[src/rtl/riscv_pkg.sv]
// -----------------------------------------------------------------------------
// riscv_pkg
// Declarations shared by the control unit and the multiplier:
//   ALU_MUL / ALU_MULH / ALU_MULHU : aluop encodings for the multiply group
//   mul_state_e                    : multiplier sequencer states
//   is_mul_op()                    : true for any aluop the multiplier accepts
// -----------------------------------------------------------------------------
package riscv_pkg;

   localparam logic [3:0] ALU_MUL   = 4'b0101;
   localparam logic [3:0] ALU_MULH  = 4'b0110;
   localparam logic [3:0] ALU_MULHU = 4'b0111;

   typedef enum logic [1:0] {
      IDLE = 2'd0,
      RUN  = 2'd1,
      DONE = 2'd2
   } mul_state_e;

   function automatic logic is_mul_op(input logic [3:0] op);
      return (op == ALU_MUL) || (op == ALU_MULH) || (op == ALU_MULHU);
   endfunction

endpackage

[src/rtl/mul_unit_if.sv]
// -----------------------------------------------------------------------------
// mul_unit_if
// Request/response bundle between the pipeline and the multiplier.
//   start, aluop, a, b         : request (pipeline -> multiplier)
//   busy, stall, done, result  : status and product (multiplier -> pipeline)
// master = pipeline side, slave = multiplier side.
// -----------------------------------------------------------------------------
interface mul_unit_if #(
   parameter int XLEN = 32
);
   logic            start;
   logic [3:0]      aluop;
   logic [XLEN-1:0] a;
   logic [XLEN-1:0] b;
   logic            busy;
   logic            stall;
   logic            done;
   logic [XLEN-1:0] result;

   modport master (
      output start, aluop, a, b,
      input  busy, stall, done, result
   );

   modport slave (
      input  start, aluop, a, b,
      output busy, stall, done, result
   );
endinterface

[src/rtl/mul_core.sv]
// -----------------------------------------------------------------------------
// mul_core
// Iterative radix-2 shift-add multiplier on unsigned XLEN-bit operands.
//   clk, rst_n   : clock, asynchronous active-low reset
//   load         : capture mcand/mplier and clear the accumulator
//   step         : perform one shift-add step
//   mcand/mplier : unsigned operands (magnitudes)
//   prod_next    : accumulator value after the current step; after the step
//                  taken while last=1 it is the complete 2*XLEN-bit product
//   last         : the step in progress is the final one
// -----------------------------------------------------------------------------
module mul_core #(
   parameter int XLEN = 32
) (
   input  logic              clk,
   input  logic              rst_n,
   input  logic              load,
   input  logic              step,
   input  logic [XLEN-1:0]   mcand,
   input  logic [XLEN-1:0]   mplier,
   output logic [2*XLEN-1:0] prod_next,
   output logic              last
);
   logic [5:0]        count_reg;
   logic [2*XLEN-1:0] acc_reg;
   logic [2*XLEN-1:0] mcand_reg;
   logic [XLEN-1:0]   mplier_reg;

   assign prod_next = mplier_reg[0] ? (acc_reg + mcand_reg) : acc_reg;
   assign last      = (count_reg == 6'(XLEN - 1));

   always_ff @(posedge clk or negedge rst_n) begin
      if (!rst_n) begin
         count_reg  <= '0;
         acc_reg    <= '0;
         mcand_reg  <= '0;
         mplier_reg <= '0;
      end else if (load) begin
         count_reg  <= '0;
         acc_reg    <= '0;
         mcand_reg  <= {{XLEN{1'b0}}, mcand};
         mplier_reg <= mplier;
      end else if (step) begin
         count_reg  <= count_reg + 6'd1;
         acc_reg    <= prod_next;
         mcand_reg  <= mcand_reg << 1;
         mplier_reg <= mplier_reg >> 1;
      end
   end
endmodule

[src/rtl/mul_unit.sv]
// -----------------------------------------------------------------------------
// mul_unit
// RISC-V M-extension multiplier (mul / mulh / mulhu) with a start/done
// handshake and a pipeline stall request.
//   clk   : clock, all state on rising edge
//   rst_n : asynchronous active-low reset
//   bus   : mul_unit_if.slave (start, aluop, a, b -> busy, stall, done, result)
// Build option MUL_UNIT_FAST_EN: when defined, the full product is formed
// combinationally at acceptance and the unit goes IDLE->DONE in one edge.
// Otherwise mul_core iterates one bit per cycle (done XLEN+1 edges after
// the accepting edge, inclusive).
// -----------------------------------------------------------------------------
import riscv_pkg::*;

module mul_unit #(
   parameter int XLEN = 32
) (
   input  logic      clk,
   input  logic      rst_n,
   mul_unit_if.slave bus
);
   localparam int PW = 2 * XLEN;

   mul_state_e      state_reg, state_next;
   logic            accept;
   logic            run_last;
   logic            result_load;
   logic            busy_c, stall_c, done_c;
   logic            a_neg, b_neg;
   logic [XLEN-1:0] a_mag, b_mag;
   logic [XLEN-1:0] result_reg;
   logic [PW-1:0]   prod_signed;
   logic [3:0]      sel_op;

   assign accept = (state_reg == IDLE) && bus.start && is_mul_op(bus.aluop);

   // Only mulh is signed. Magnitudes are taken as unsigned XLEN values, so the
   // most negative operand negates to itself and still reads as 2^(XLEN-1).
   assign a_neg = (bus.aluop == ALU_MULH) && bus.a[XLEN-1];
   assign b_neg = (bus.aluop == ALU_MULH) && bus.b[XLEN-1];
   assign a_mag = a_neg ? -bus.a : bus.a;
   assign b_mag = b_neg ? -bus.b : bus.b;

`ifdef MUL_UNIT_FAST_EN
   localparam mul_state_e ACCEPT_NEXT = DONE;

   logic [PW-1:0] prod_mag;

   assign prod_mag    = {{XLEN{1'b0}}, a_mag} * {{XLEN{1'b0}}, b_mag};
   assign prod_signed = (a_neg ^ b_neg) ? -prod_mag : prod_mag;
   assign sel_op      = bus.aluop;
   assign result_load = accept;
   assign run_last    = 1'b0;
`else
   localparam mul_state_e ACCEPT_NEXT = RUN;

   logic [3:0]    op_reg;
   logic          neg_reg;
   logic [PW-1:0] prod_next;
   logic          last;

   mul_core #(.XLEN(XLEN)) u_core (
      .clk       (clk),
      .rst_n     (rst_n),
      .load      (accept),
      .step      (state_reg == RUN),
      .mcand     (a_mag),
      .mplier    (b_mag),
      .prod_next (prod_next),
      .last      (last)
   );

   // Sign correction is applied to the value the final step produces, so the
   // result register is loaded on the same edge that enters DONE.
   assign prod_signed = neg_reg ? -prod_next : prod_next;
   assign sel_op      = op_reg;
   assign result_load = (state_reg == RUN) && last;
   assign run_last    = last;

   always_ff @(posedge clk or negedge rst_n) begin
      if (!rst_n) begin
         op_reg  <= '0;
         neg_reg <= 1'b0;
      end else if (accept) begin
         op_reg  <= bus.aluop;
         neg_reg <= a_neg ^ b_neg;
      end
   end
`endif

   always_ff @(posedge clk or negedge rst_n) begin
      if (!rst_n) begin
         state_reg  <= IDLE;
         result_reg <= '0;
      end else begin
         state_reg <= state_next;
         if (result_load) begin
            result_reg <= (sel_op == ALU_MUL) ? prod_signed[XLEN-1:0]
                                              : prod_signed[PW-1:XLEN];
         end
      end
   end

   always_comb begin
      state_next = state_reg;
      busy_c     = 1'b0;
      stall_c    = 1'b0;
      done_c     = 1'b0;
      case (state_reg)
         IDLE: begin
            stall_c = accept;
            if (accept) state_next = ACCEPT_NEXT;
         end
         RUN: begin
            busy_c  = 1'b1;
            stall_c = 1'b1;
            if (run_last) state_next = DONE;
         end
         DONE: begin
            busy_c     = 1'b1;
            done_c     = 1'b1;
            state_next = IDLE;
         end
         default: state_next = IDLE;
      endcase
   end

   assign bus.busy   = busy_c;
   assign bus.stall  = stall_c;
   assign bus.done   = done_c;
   assign bus.result = result_reg;
endmodule

[src/flat_wrapper.sv]
// flat-port wrapper written by rule: the top's interface ports become plain ports
module mul_unit_flat 
#(
   parameter int XLEN = 32
)
  (clk, rst_n, bus_start, bus_aluop, bus_a, bus_b, bus_busy, bus_stall, bus_done, bus_result);
  mul_unit_if #(.XLEN(XLEN)) bus_i ();
  input  logic clk;
  input  logic rst_n;
  input wire logic [$bits(bus_i.start)-1:0] bus_start;
  input wire logic [$bits(bus_i.aluop)-1:0] bus_aluop;
  input wire logic [$bits(bus_i.a)-1:0] bus_a;
  input wire logic [$bits(bus_i.b)-1:0] bus_b;
  output wire logic [$bits(bus_i.busy)-1:0] bus_busy;
  output wire logic [$bits(bus_i.stall)-1:0] bus_stall;
  output wire logic [$bits(bus_i.done)-1:0] bus_done;
  output wire logic [$bits(bus_i.result)-1:0] bus_result;
  assign bus_i.start = bus_start;
  assign bus_i.aluop = bus_aluop;
  assign bus_i.a = bus_a;
  assign bus_i.b = bus_b;
  assign bus_busy = bus_i.busy;
  assign bus_stall = bus_i.stall;
  assign bus_done = bus_i.done;
  assign bus_result = bus_i.result;
  mul_unit #(.XLEN(XLEN)) u_core (.clk(clk), .rst_n(rst_n), .bus(bus_i));
endmodule
[config.mk]
export PLATFORM = ihp-sg13g2
export DESIGN_NAME = mul_unit_flat
export DESIGN_NICKNAME = d
export VERILOG_FILES = /design/src/rtl/riscv_pkg.sv /design/src/rtl/mul_unit_if.sv /design/src/rtl/mul_core.sv /design/src/rtl/mul_unit.sv /design/src/flat_wrapper.sv
export SDC_FILE = /design/constraint.sdc
export NUM_CORES = 1
export LEC_CHECK = 0
export BUFFER_PORTS_ARGS = -buffer_cell sg13g2_buf_2
export CORE_ASPECT_RATIO = 1.4
export CORE_UTILIZATION = 63
export DETAILED_ROUTE_END_ITERATION = 6
export GPL_TIMING_DRIVEN = 0
export HOLD_SLACK_MARGIN = 0.05
export PLACE_DENSITY = 0.81
export RECOVER_POWER = 100
export SYNTH_ARGS = -nofsm -noshare
export SYNTH_HDL_FRONTEND = slang
export SYNTH_HIERARCHICAL = 1
export SYNTH_SLANG_ARGS = --single-unit
[constraint.sdc]
create_clock -name clk -period 4.7 [get_ports clk]
set_clock_uncertainty 0.05 [all_clocks]
set_input_delay 0.47 -clock clk [delete_from_list [all_inputs] [get_ports clk]]
set_output_delay 0.47 -clock clk [all_outputs]
set_load 0.1 [all_outputs]
==> flow_metrics.env, run 1 <==
export IMPL_final_layout_size_suffix_gt1_share_pct=7.41
export IMPL_rsz0062_at_grt="false"
export IMPL_critPathKind="reg2reg"
export IMPL_globalRouteOverflowTotal=0
export IMPL_number_of_iterations_in_the_first_detailed_routing_pass=5
export IMPL_start_util_pct=63.7
export IMPL_net_count_of_the_finished_layout=2850
export IMPL_pin_count=106
export IMPL_combined_area_of_the_multi_input_logic_cells_um2=19100
export IMPL_postCtsHoldBufs=0
export IMPL_totalNegativeSetupSlack_ns=0
export IMPL_final_setup_viol_count=0
export IMPL_part_of_the_power_in_combinational_logic_pct=53.5
export IMPL_sw_frac_of_total_pct=41.0
export IMPL_fillcell_total=2524
export IMPL_antenna_violating_nets_post_route=0
export IMPL_per_instance_average_area_after_synthesis_um2=13.0
export IMPL_core_um2=50200
export IMPL_clk_path_buf_depth=3
export IMPL_cts_root_buf="buf_8"
export IMPL_die_wd_um=225
export IMPL_grt_antenna_before_repair=1
export IMPL_final_max_slew_viol_count=0
export IMPL_flow_area_growth_from_synthesis_pct=11.3
export IMPL_wire_per_inst_um=29.3
export IMPL_drv_fanout=0
export IMPL_layout_setup_ws_ns=0.282
export IMPL_synth_largest_area_cell="dfrbpq_1"
export IMPL_global_route_usage_total_pct=15.5
export IMPL_report_final_hold_viol_count=0
export IMPL_place_port_buffers=105
export IMPL_drt_total_wl_um=81400
export IMPL_synth_seq_area_share_pct=31.4
export IMPL_grt_first_pass_wirelength_um=122000
export IMPL_critical_path_max_stage_delay_ns=0.31
export IMPL_p_seq_share_pct=32.8
export IMPL_synth_top_area_share_pct=31.4
export IMPL_clk_transition_reported_paths_ns=0.03
export IMPL_placementRows=70
export IMPL_syn_instance_count=2450
export IMPL_total_power_mw=10.8
export IMPL_status="finished, final reports clean"
export IMPL_cts_buffers=31
export IMPL_maxCapViolCount=0
export IMPL_arrival_ns=4.53
export IMPL_ir_worst_vdd_mv=8.83
export IMPL_gpl_congestion=0.594
export IMPL_critical_path_data_required_time_ns=4.81
export IMPL_grt_pass1_vias=17100
export IMPL_dpl_instance_area_um2=34200
export IMPL_yosys_top_cells_area="dfrbpq_1 (31%), xnor2_1 (9.1%), nand2_1 (6.7%), o21ai_1 (6.6%), a21oi_1 (6.0%)"
export IMPL_crit_path_frequent_cell="buf_1"
export IMPL_die_height_um=301
export IMPL_netlist_area_um2=31900
export IMPL_leakage_nw=1100
export IMPL_via_count=19100
export IMPL_diodes=0
export IMPL_clock_tree_htree_level_count=2
export IMPL_syn_num_nets=2521
export IMPL_synth_warnings=5
export IMPL_tap_cells=0
export IMPL_cts_num_sinks=205
export IMPL_drc=0
export IMPL_worstSetupStartpointType="flop"
export IMPL_crit_fanout=8
export IMPL_power_internal_mw=6.39
export IMPL_synth_ff_latch_count=205
export IMPL_tritoncts="built"
export IMPL_synth_main_ff_cell="dfrbpq_1"
export IMPL_worstHoldPathType="reg2reg"
export IMPL_final_period_utilization_pct=94.0
export IMPL_relSlewSlack_pct=73.9
export IMPL_sequential_cell_area_um2=10000
export IMPL_final_util_pct=70.8
export IMPL_synth_distinct_cells=33
export IMPL_largest_net_degree_at_the_start_of_global_routing=9
export IMPL_post_detailed_route_via_to_cell_ratio=6.88
export IMPL_post_place_setup_slack_ns=0.247
export IMPL_place_hpwl_um=66700
export IMPL_fp_dieArea_um2=67900
export IMPL_power_density_nw_per_um2=305
export IMPL_net_switching_power_mw=4.44
export IMPL_max_freq_ghz=0.226
export IMPL_clock_latency_ns=0.32
export IMPL_final_cell_area_um2=35500
export IMPL_critPathSlowestCell="nor3_1"
export IMPL_end_kind="flop"
export IMPL_measured_slew_at_the_worst_slew_check_pin_ns=0.656
export IMPL_finalWorstPathRequiredPeriod_ns=4.42
export IMPL_detailedRoute_firstIterationViolations=1852
export IMPL_clkPwrFrac_pct=13.7
[per-layer routing]
metal	part of all wire, %	vias up	wire length [µm]	GRT usage, %
Metal3	37	1384	30200	20.0
Metal4	16	64	13300	4.40
Metal2	46	8681	37700	40.8
Metal5	0.26	-	208	0
Metal1	-	8991	-	-
[layout by cell type, fill, tap and decap left out, types with 33 or more instances in the layout]
cell      synthesis  routed
buf_1           183     416
nand2_1         297     297
nor2_1          236     237
o21ai_1         231     231
a21oi_1         212     211
dfrbpq_1        205     205
xnor2_1         200     200
buf_2            61     128
xor2_1          107     107
and2_1          101     101
nor3_1           69      70
inv_1            68      68
nand3_1          67      67
or2_1            59      59
nand4_1          45      45
nand2b_1         43      43
a21o_1           38      38
a221oi_1         33      33
[kinds of logic after synthesis]
kind of cell	after synthesis	synth area share [%]
compound gates	531	16.2
xor+xnor	307	14.0
buf+inv	343	8.78
flops	205	31.4
mux	20	1.14
simple gates	1044	28.5
[path summary, 6_finish.rpt]
check	start	end	slack, ns	cells past startpoint
worst max-delay path	u_core/u_core/mcand_reg[2]	u_core/bus.result[20]	0.28	29
worst min register to register	u_core/op_reg[3]	u_core/op_reg[3]	0.22	1
worst min-delay path	u_core/op_reg[3]	u_core/op_reg[3]	0.22	1
min in group asynchronous	rst_n	u_core/u_core/mcand_reg[17]	0.66	3
max in group asynchronous	rst_n	u_core/u_core/acc_reg[28]	3.03	6
worst max register to register	u_core/u_core/mcand_reg[2]	u_core/bus.result[20]	0.28	29
[cell usage after synthesis, types with 8 or more instances]
cell      number
or2_1         59
nand3_1       67
or3_1          8
o21ai_1      231
xnor2_1      200
nand2_1      297
mux2_1        20
nor4_1        22
and2_1       101
and3_1        17
nand3b_1      12
a21oi_1      212
nor2_1       236
inv_1         68
nand2b_1      43
buf_1        183
nor4_2        13
buf_2         61
nor2b_1       20
buf_8          8
xor2_1       107
a22oi_1       17
and4_1         9
nor3_1        69
or4_1         17
buf_4         22
nand4_1       45
dfrbpq_1     205
a21o_1        38
a221oi_1      33
[metrics by stage]
stage          instances  hold WS (ns)
2_1_floorplan       2450         0.205
4_1_cts             2774         0.225
3_5_place_dp        2740         0.216
5_1_grt             2780         0.237
3_3_place_gp        2555         0.215
6_report            2780         0.225
[final cells by class]
class                           instances  area share [%]
Multi-Input combinational cell       1902            53.6
Sequential cell                       205            28.3
Buffer                                275            6.70
Timing Repair Buffer                  296            6.40
Clock buffer                           34            3.97
Inverter                               68            1.04
[power by group through the flow]
stage / clock [mW] / combinational [mW] / sequential, mW
floorplan: 0 / 3.72 / 3.92
global placement: 0 / 5.24 / 3.57
finish: 1.48 / 5.80 / 3.56
CTS: 1.48 / 5.70 / 3.56
global route: 1.54 / 6.22 / 3.60
detailed placement: 0 / 5.67 / 3.58
[worst max-delay path, delay by kind of cell (launching register included)]
family	cells	cell delay, ns
xor+xnor	2	0.36
buf+inv	9	1.17
simple gates	8	1.27
compound gates	10	1.23
flops	1	0.18
[repair_timing]
action                     4_1_cts  5_1_grt
setup endpoints to repair        0       13
setup buffers                    0        6
gates resized for setup          0        1
(Power assumes the default switching activity.)
==> run 2, diff against run 1 <==
Settings changed: PLACE_DENSITY 0.81 to 0.83.
==> run 2 against run 1 <==
  * Critical path depth fell by 2
  * Setup slack improved by 0.052 ns
  * Global-route usage fell by 0.083 points
  * Critical path type unchanged
  * Critical endpoint unchanged
==> flow_metrics.env, run 2 (synthesis gave the netlist of run 1 again) <==
export IMPL_placementRows=70
export IMPL_wire_per_inst_um=29.0
export IMPL_power_density_nw_per_um2=305
export IMPL_worstPathBufferInverterCount=7
export IMPL_critPathSlowestCell="a221oi_1"
export IMPL_most_frequent_cells_in_the_layout="buf_1 (416), nand2_1 (297), nor2_1 (237)"
export IMPL_largest_net_degree_at_the_start_of_global_routing=9
export IMPL_maxCapViolCount=0
export IMPL_clock_tree_htree_level_count=2
export IMPL_grt_antenna_before_repair=0
export IMPL_clock_latency_ns=0.32
export IMPL_measured_slew_at_the_worst_slew_check_pin_ns=0.504
export IMPL_critical_path_top_delay_family="compound AO/OA/AOI/OAI gates"
export IMPL_crit_path_frequent_cell="buf_1"
export IMPL_final_period_utilization_pct=92.9
export IMPL_crit_fanout=8
export IMPL_grt_pass1_vias=17100
export IMPL_critical_path_data_required_time_ns=4.82
export IMPL_cts_buffers=31
export IMPL_via_count=19000
export IMPL_clk_path_buf_depth=3
export IMPL_drt_total_wl_um=80600
export IMPL_die_wd_um=225
export IMPL_metal3_length_um=29800
export IMPL_relSlewSlack_pct=79.9
export IMPL_final_max_slew_viol_count=0
export IMPL_rsz0062_at_grt="false"
export IMPL_tritoncts="built"
export IMPL_finalWorstPathRequiredPeriod_ns=4.37
export IMPL_worstSetupStartpointType="flop"
export IMPL_clkPwrFrac_pct=13.7
export IMPL_status="finished, final reports clean"
export IMPL_core_um2=50200
export IMPL_critPathKind="reg2reg"
export IMPL_part_of_the_power_in_combinational_logic_pct=53.5
export IMPL_number_of_iterations_in_the_first_detailed_routing_pass=5
export IMPL_final_layout_size_suffix_gt1_share_pct=7.31
export IMPL_detailedRoute_firstIterationViolations=1997
export IMPL_place_hpwl_um=66100
export IMPL_fp_dieArea_um2=67900
export IMPL_globalRouteOverflowTotal=0
export IMPL_post_detailed_route_via_to_cell_ratio=6.83
export IMPL_totalNegativeSetupSlack_ns=0
export IMPL_worstHoldPathType="reg2reg"
export IMPL_flow_area_growth_from_synthesis_pct=11.2
export IMPL_arrival_ns=4.48
export IMPL_tap_cells=0
export IMPL_ir_worst_vdd_mv=6.46
export IMPL_max_freq_ghz=0.229
export IMPL_power_internal_mw=6.39
export IMPL_start_util_pct=63.7
export IMPL_wirelength_metal2_um=37200
export IMPL_final_setup_viol_count=0
export IMPL_route_top_layer_used="Metal5"
export IMPL_layout_setup_ws_ns=0.334
export IMPL_fillcell_total=2494
export IMPL_grt_first_pass_wirelength_um=121000
export IMPL_post_place_setup_slack_ns=0.348
export IMPL_pin_count=106
export IMPL_place_port_buffers=105
export IMPL_report_final_hold_viol_count=0
export IMPL_antenna_violating_nets_post_route=0
export IMPL_clk_transition_reported_paths_ns=0.03
export IMPL_end_kind="flop"
export IMPL_diodes=0
export IMPL_sw_frac_of_total_pct=40.9
export IMPL_leakage_nw=1110
export IMPL_drc=0
export IMPL_cts_num_sinks=205
export IMPL_p_seq_share_pct=32.9
export IMPL_gpl_congestion=0.582
export IMPL_wl_metal4_um=13300
export IMPL_global_route_usage_total_pct=15.5
export IMPL_net_switching_power_mw=4.43
export IMPL_cts_root_buf="buf_8"
export IMPL_drv_fanout=0
export IMPL_die_height_um=301
export IMPL_layout_commonest_cell="buf_1"
export IMPL_critical_path_max_stage_delay_ns=0.24
export IMPL_net_count_of_the_finished_layout=2847
export IMPL_holdWs_ns=0.229
## run 2: cell count changes in the layout (fill, tap and decap cells not counted)
cell     change
a21oi_2      -1
a21oi_1      +1
buf_2        -4
nor4_2       +1
nor4_1       -1
buf_4        +1
## run 2: layer usage
layer | vias to the layer above | track usage (%)
Metal5 | - | 0
Metal3 | 1351 | 19.7
Metal1 | 8969 | -
Metal2 | 8582 | 40.8
Metal4 | 61 | 4.34
## run 2: final timing paths
kind,from,endpoint,slack [ns],cells past startpoint
setup / recovery,u_core/u_core/mcand_reg[2],u_core/bus.result[20],0.33,27
hold / removal,u_core/bus.result[2],u_core/bus.result[2],0.23,2
setup reg to reg,u_core/u_core/mcand_reg[2],u_core/bus.result[20],0.33,27
hold reg to reg,u_core/bus.result[2],u_core/bus.result[2],0.23,2
max in group asynchronous,rst_n,u_core/u_core/acc_reg[1],2.98,6
min in group asynchronous,rst_n,u_core/u_core/mcand_reg[16],0.71,3
## run 2: repair_timing
action                     4_1_cts  5_1_grt
resized for setup                0        0
setup buffers                    0        3
hold buffers                     0        0
hold endpoints to repair         0        0
setup endpoints to repair        0        6
## run 2: per-stage QoR
step           std cells  util [%]  area, µm²  total power [mW]
2_1_floorplan       2450         -      31900              7.64
3_3_place_gp        2555      65.6      32900              8.81
3_5_place_dp        2740      68.2      34200              9.24
4_1_cts             2774      71.1      35600              10.7
5_1_grt             2777      70.8      35500              11.4
6_report            2777      70.8      35500              10.8
## run 2: power groups by stage
| stage | combinational (mW) | sequential, mW | clock, mW |
|---|---|---|---|
| 2_1_floorplan | 3.72 | 3.92 | 0 |
| 3_3_place_gp | 5.24 | 3.57 | 0 |
| 3_5_place_dp | 5.66 | 3.58 | 0 |
| 4_1_cts | 5.70 | 3.56 | 1.48 |
| 5_1_grt | 6.21 | 3.60 | 1.54 |
| 6_report | 5.78 | 3.56 | 1.48 |
## run 2: area by class of cell
cell class | count | area, µm² | area share (%)
timing repair buffer | 293 | 2250 | 6.34
clock buffer | 34 | 1410 | 3.97
inverter | 68 | 370 | 1.04
buffer | 275 | 2380 | 6.71
sequential | 205 | 10000 | 28.3
multi-input combinational | 1902 | 19100 | 53.7
## run 2: worst min-delay path, cell delays in order, from the launching register on
cell      delay (ns)
dfrbpq_1        0.17
nand2_1         0.04
o21ai_1         0.04
==> run 3, diff against run 2 <==
Settings changed: ABC_CLOCK_PERIOD_IN_PS from default to 4700, BUFFER_PORTS_ARGS -buffer_cell sg13g2_buf_2 to default, CORE_UTILIZATION 63 to 65, DONT_BUFFER_PORTS from default to 1.
==> run 3 against run 2 <==
  * Flip-flop and latch count unchanged
  * Combinational power shrank 9.5%
  * Maximum frequency rose by 0.59%
  * Total power shrank 1.4%
  * Final cell count shrank 5.0%
  * Count of clock-buffer cells in the layout stayed put
  * Sequential share of layout area up 0.94 points
  * Critical endpoint is now u_core/bus.result[31]
==> flow_metrics.env, run 3 (synthesis gave the netlist of run 1 again) <==
export IMPL_max_freq_ghz=0.230
export IMPL_placementRows=69
export IMPL_drv_fanout=0
export IMPL_cts_num_sinks=205
export IMPL_sw_frac_of_total_pct=40.6
export IMPL_global_route_usage_total_pct=15.1
export IMPL_grt_antenna_before_repair=0
export IMPL_via_count=18300
export IMPL_critPathKind="reg2reg"
export IMPL_finalWorstPathRequiredPeriod_ns=4.34
export IMPL_status="finished, final reports clean"
export IMPL_measured_slew_at_the_worst_slew_check_pin_ns=1.05
export IMPL_wire_per_inst_um=29.2
export IMPL_crit_path_frequent_cell="buf_1"
export IMPL_arrival_ns=4.49
export IMPL_part_of_the_power_in_combinational_logic_pct=49.1
export IMPL_drt_total_wl_um=77100
export IMPL_cts_buffers=31
export IMPL_gpl_congestion=0.586
export IMPL_holdWs_ns=0.212
export IMPL_postCtsHoldBufs=0
export IMPL_clock_latency_ns=0.32
export IMPL_ctsResizeCount=0
export IMPL_net_count_of_the_finished_layout=2707
export IMPL_antenna_violating_nets_post_route=0
export IMPL_report_final_hold_viol_count=0
export IMPL_critPathSlowestCell="nor3_1"
export IMPL_tap_cells=0
export IMPL_critical_path_top_delay_family="compound AO/OA/AOI/OAI gates"
export IMPL_leakage_nw=1080
export IMPL_layout_commonest_cell="buf_1"
export IMPL_clk_transition_reported_paths_ns=0.03
export IMPL_final_setup_viol_count=0
export IMPL_clk_path_buf_depth=3
export IMPL_rsz0062_at_grt="false"
export IMPL_core_um2=48700
export IMPL_ir_worst_vdd_mv=6.88
export IMPL_power_internal_mw=6.34
export IMPL_worstPathBufferInverterCount=7
export IMPL_final_max_slew_viol_count=0
export IMPL_power_density_nw_per_um2=310
export IMPL_final_layout_size_suffix_gt1_share_pct=5.12
export IMPL_grt_first_pass_wirelength_um=116000
export IMPL_flow_area_growth_from_synthesis_pct=7.64
export IMPL_globalRouteOverflowTotal=0
export IMPL_tritoncts="built"
export IMPL_clock_tree_htree_level_count=2
export IMPL_number_of_iterations_in_the_first_detailed_routing_pass=5
export IMPL_largest_net_degree_at_the_start_of_global_routing=206
export IMPL_clkPwrFrac_pct=13.8
export IMPL_place_hpwl_um=62300
export IMPL_cts_root_buf="buf_8"
export IMPL_start_util_pct=65.6
export IMPL_place_port_buffers=0
export IMPL_post_detailed_route_via_to_cell_ratio=6.94
export IMPL_critical_path_data_required_time_ns=4.85
export IMPL_totalNegativeSetupSlack_ns=0
export IMPL_relSlewSlack_pct=58.1
export IMPL_end_kind="flop"
export IMPL_critical_path_max_stage_delay_ns=0.29
export IMPL_net_switching_power_mw=4.33
export IMPL_maxCapViolCount=0
export IMPL_drc=0
export IMPL_die_wd_um=222
export IMPL_die_height_um=297
export IMPL_final_period_utilization_pct=92.4
export IMPL_grt_pass1_vias=16500
export IMPL_pin_count=106
export IMPL_detailedRoute_firstIterationViolations=1729
export IMPL_fp_dieArea_um2=66100
export IMPL_cts_setup_buffers=0
export IMPL_crit_fanout=8
export IMPL_worstSetupStartpointType="flop"
export IMPL_p_seq_share_pct=37.1
export IMPL_worstHoldPathType="in2reg"
export IMPL_most_frequent_cells_in_the_layout="buf_1 (343), nand2_1 (297), nor2_1 (236)"
-- run 3: final timing paths --
kind | from | to | slack, ns | cells past startpoint
worst max-delay path | u_core/u_core/mcand_reg[2] | u_core/bus.result[31] | 0.36 | 27
worst min-delay path | bus_b[0] | u_core/u_core/mplier_reg[0] | 0.21 | 2
worst max register to register | u_core/u_core/mcand_reg[2] | u_core/bus.result[31] | 0.36 | 27
worst min register to register | u_core/op_reg[3] | u_core/op_reg[3] | 0.23 | 1
max in group asynchronous | rst_n | u_core/u_core/mplier_reg[31] | 4.12 | 0
min in group asynchronous | rst_n | u_core/u_core/acc_reg[58] | 0.24 | 0
-- run 3: cell type report --
type,count,area [µm²]
multi-input combinational,1902,19100
fill,2391,14300
sequential,205,10000
buffer,275,2390
clock buffer,34,1410
timing repair buffer,153,1110
inverter,68,370
antenna,1,5.44
-- run 3: per-layer routing --
layer	vias up	wire, µm	share of wire (%)	global-route usage, %
Metal1	8716	-	-	-
Metal2	8246	35900	46	38.2
Metal3	1317	29000	38	20.0
Metal4	38	12000	16	4.14
Metal5	-	219	0.28	0
-- run 3: through the flow --
stage          cells  power (mW)  util [%]  area (µm²)  setup slack [ns]
5_1_grt         2637        11.2      70.6       34400            0.0304
4_1_cts         2633        10.6      70.7       34400             0.366
3_3_place_gp    2450        8.66      65.6       31900             0.675
2_1_floorplan   2450        7.64         -       31900              1.39
3_5_place_dp    2599        9.08      67.8       33000             0.362
6_report        2638        10.7      70.6       34400             0.359
-- run 3: power by group through the flow --
stage	combinational (mW)	sequential, mW	clock (mW)
floorplan	3.72	3.92	0
global placement	4.69	3.96	0
detailed placement	5.10	3.98	0
CTS	5.13	3.97	1.47
global route	5.67	4.00	1.54
finish	5.23	3.96	1.48
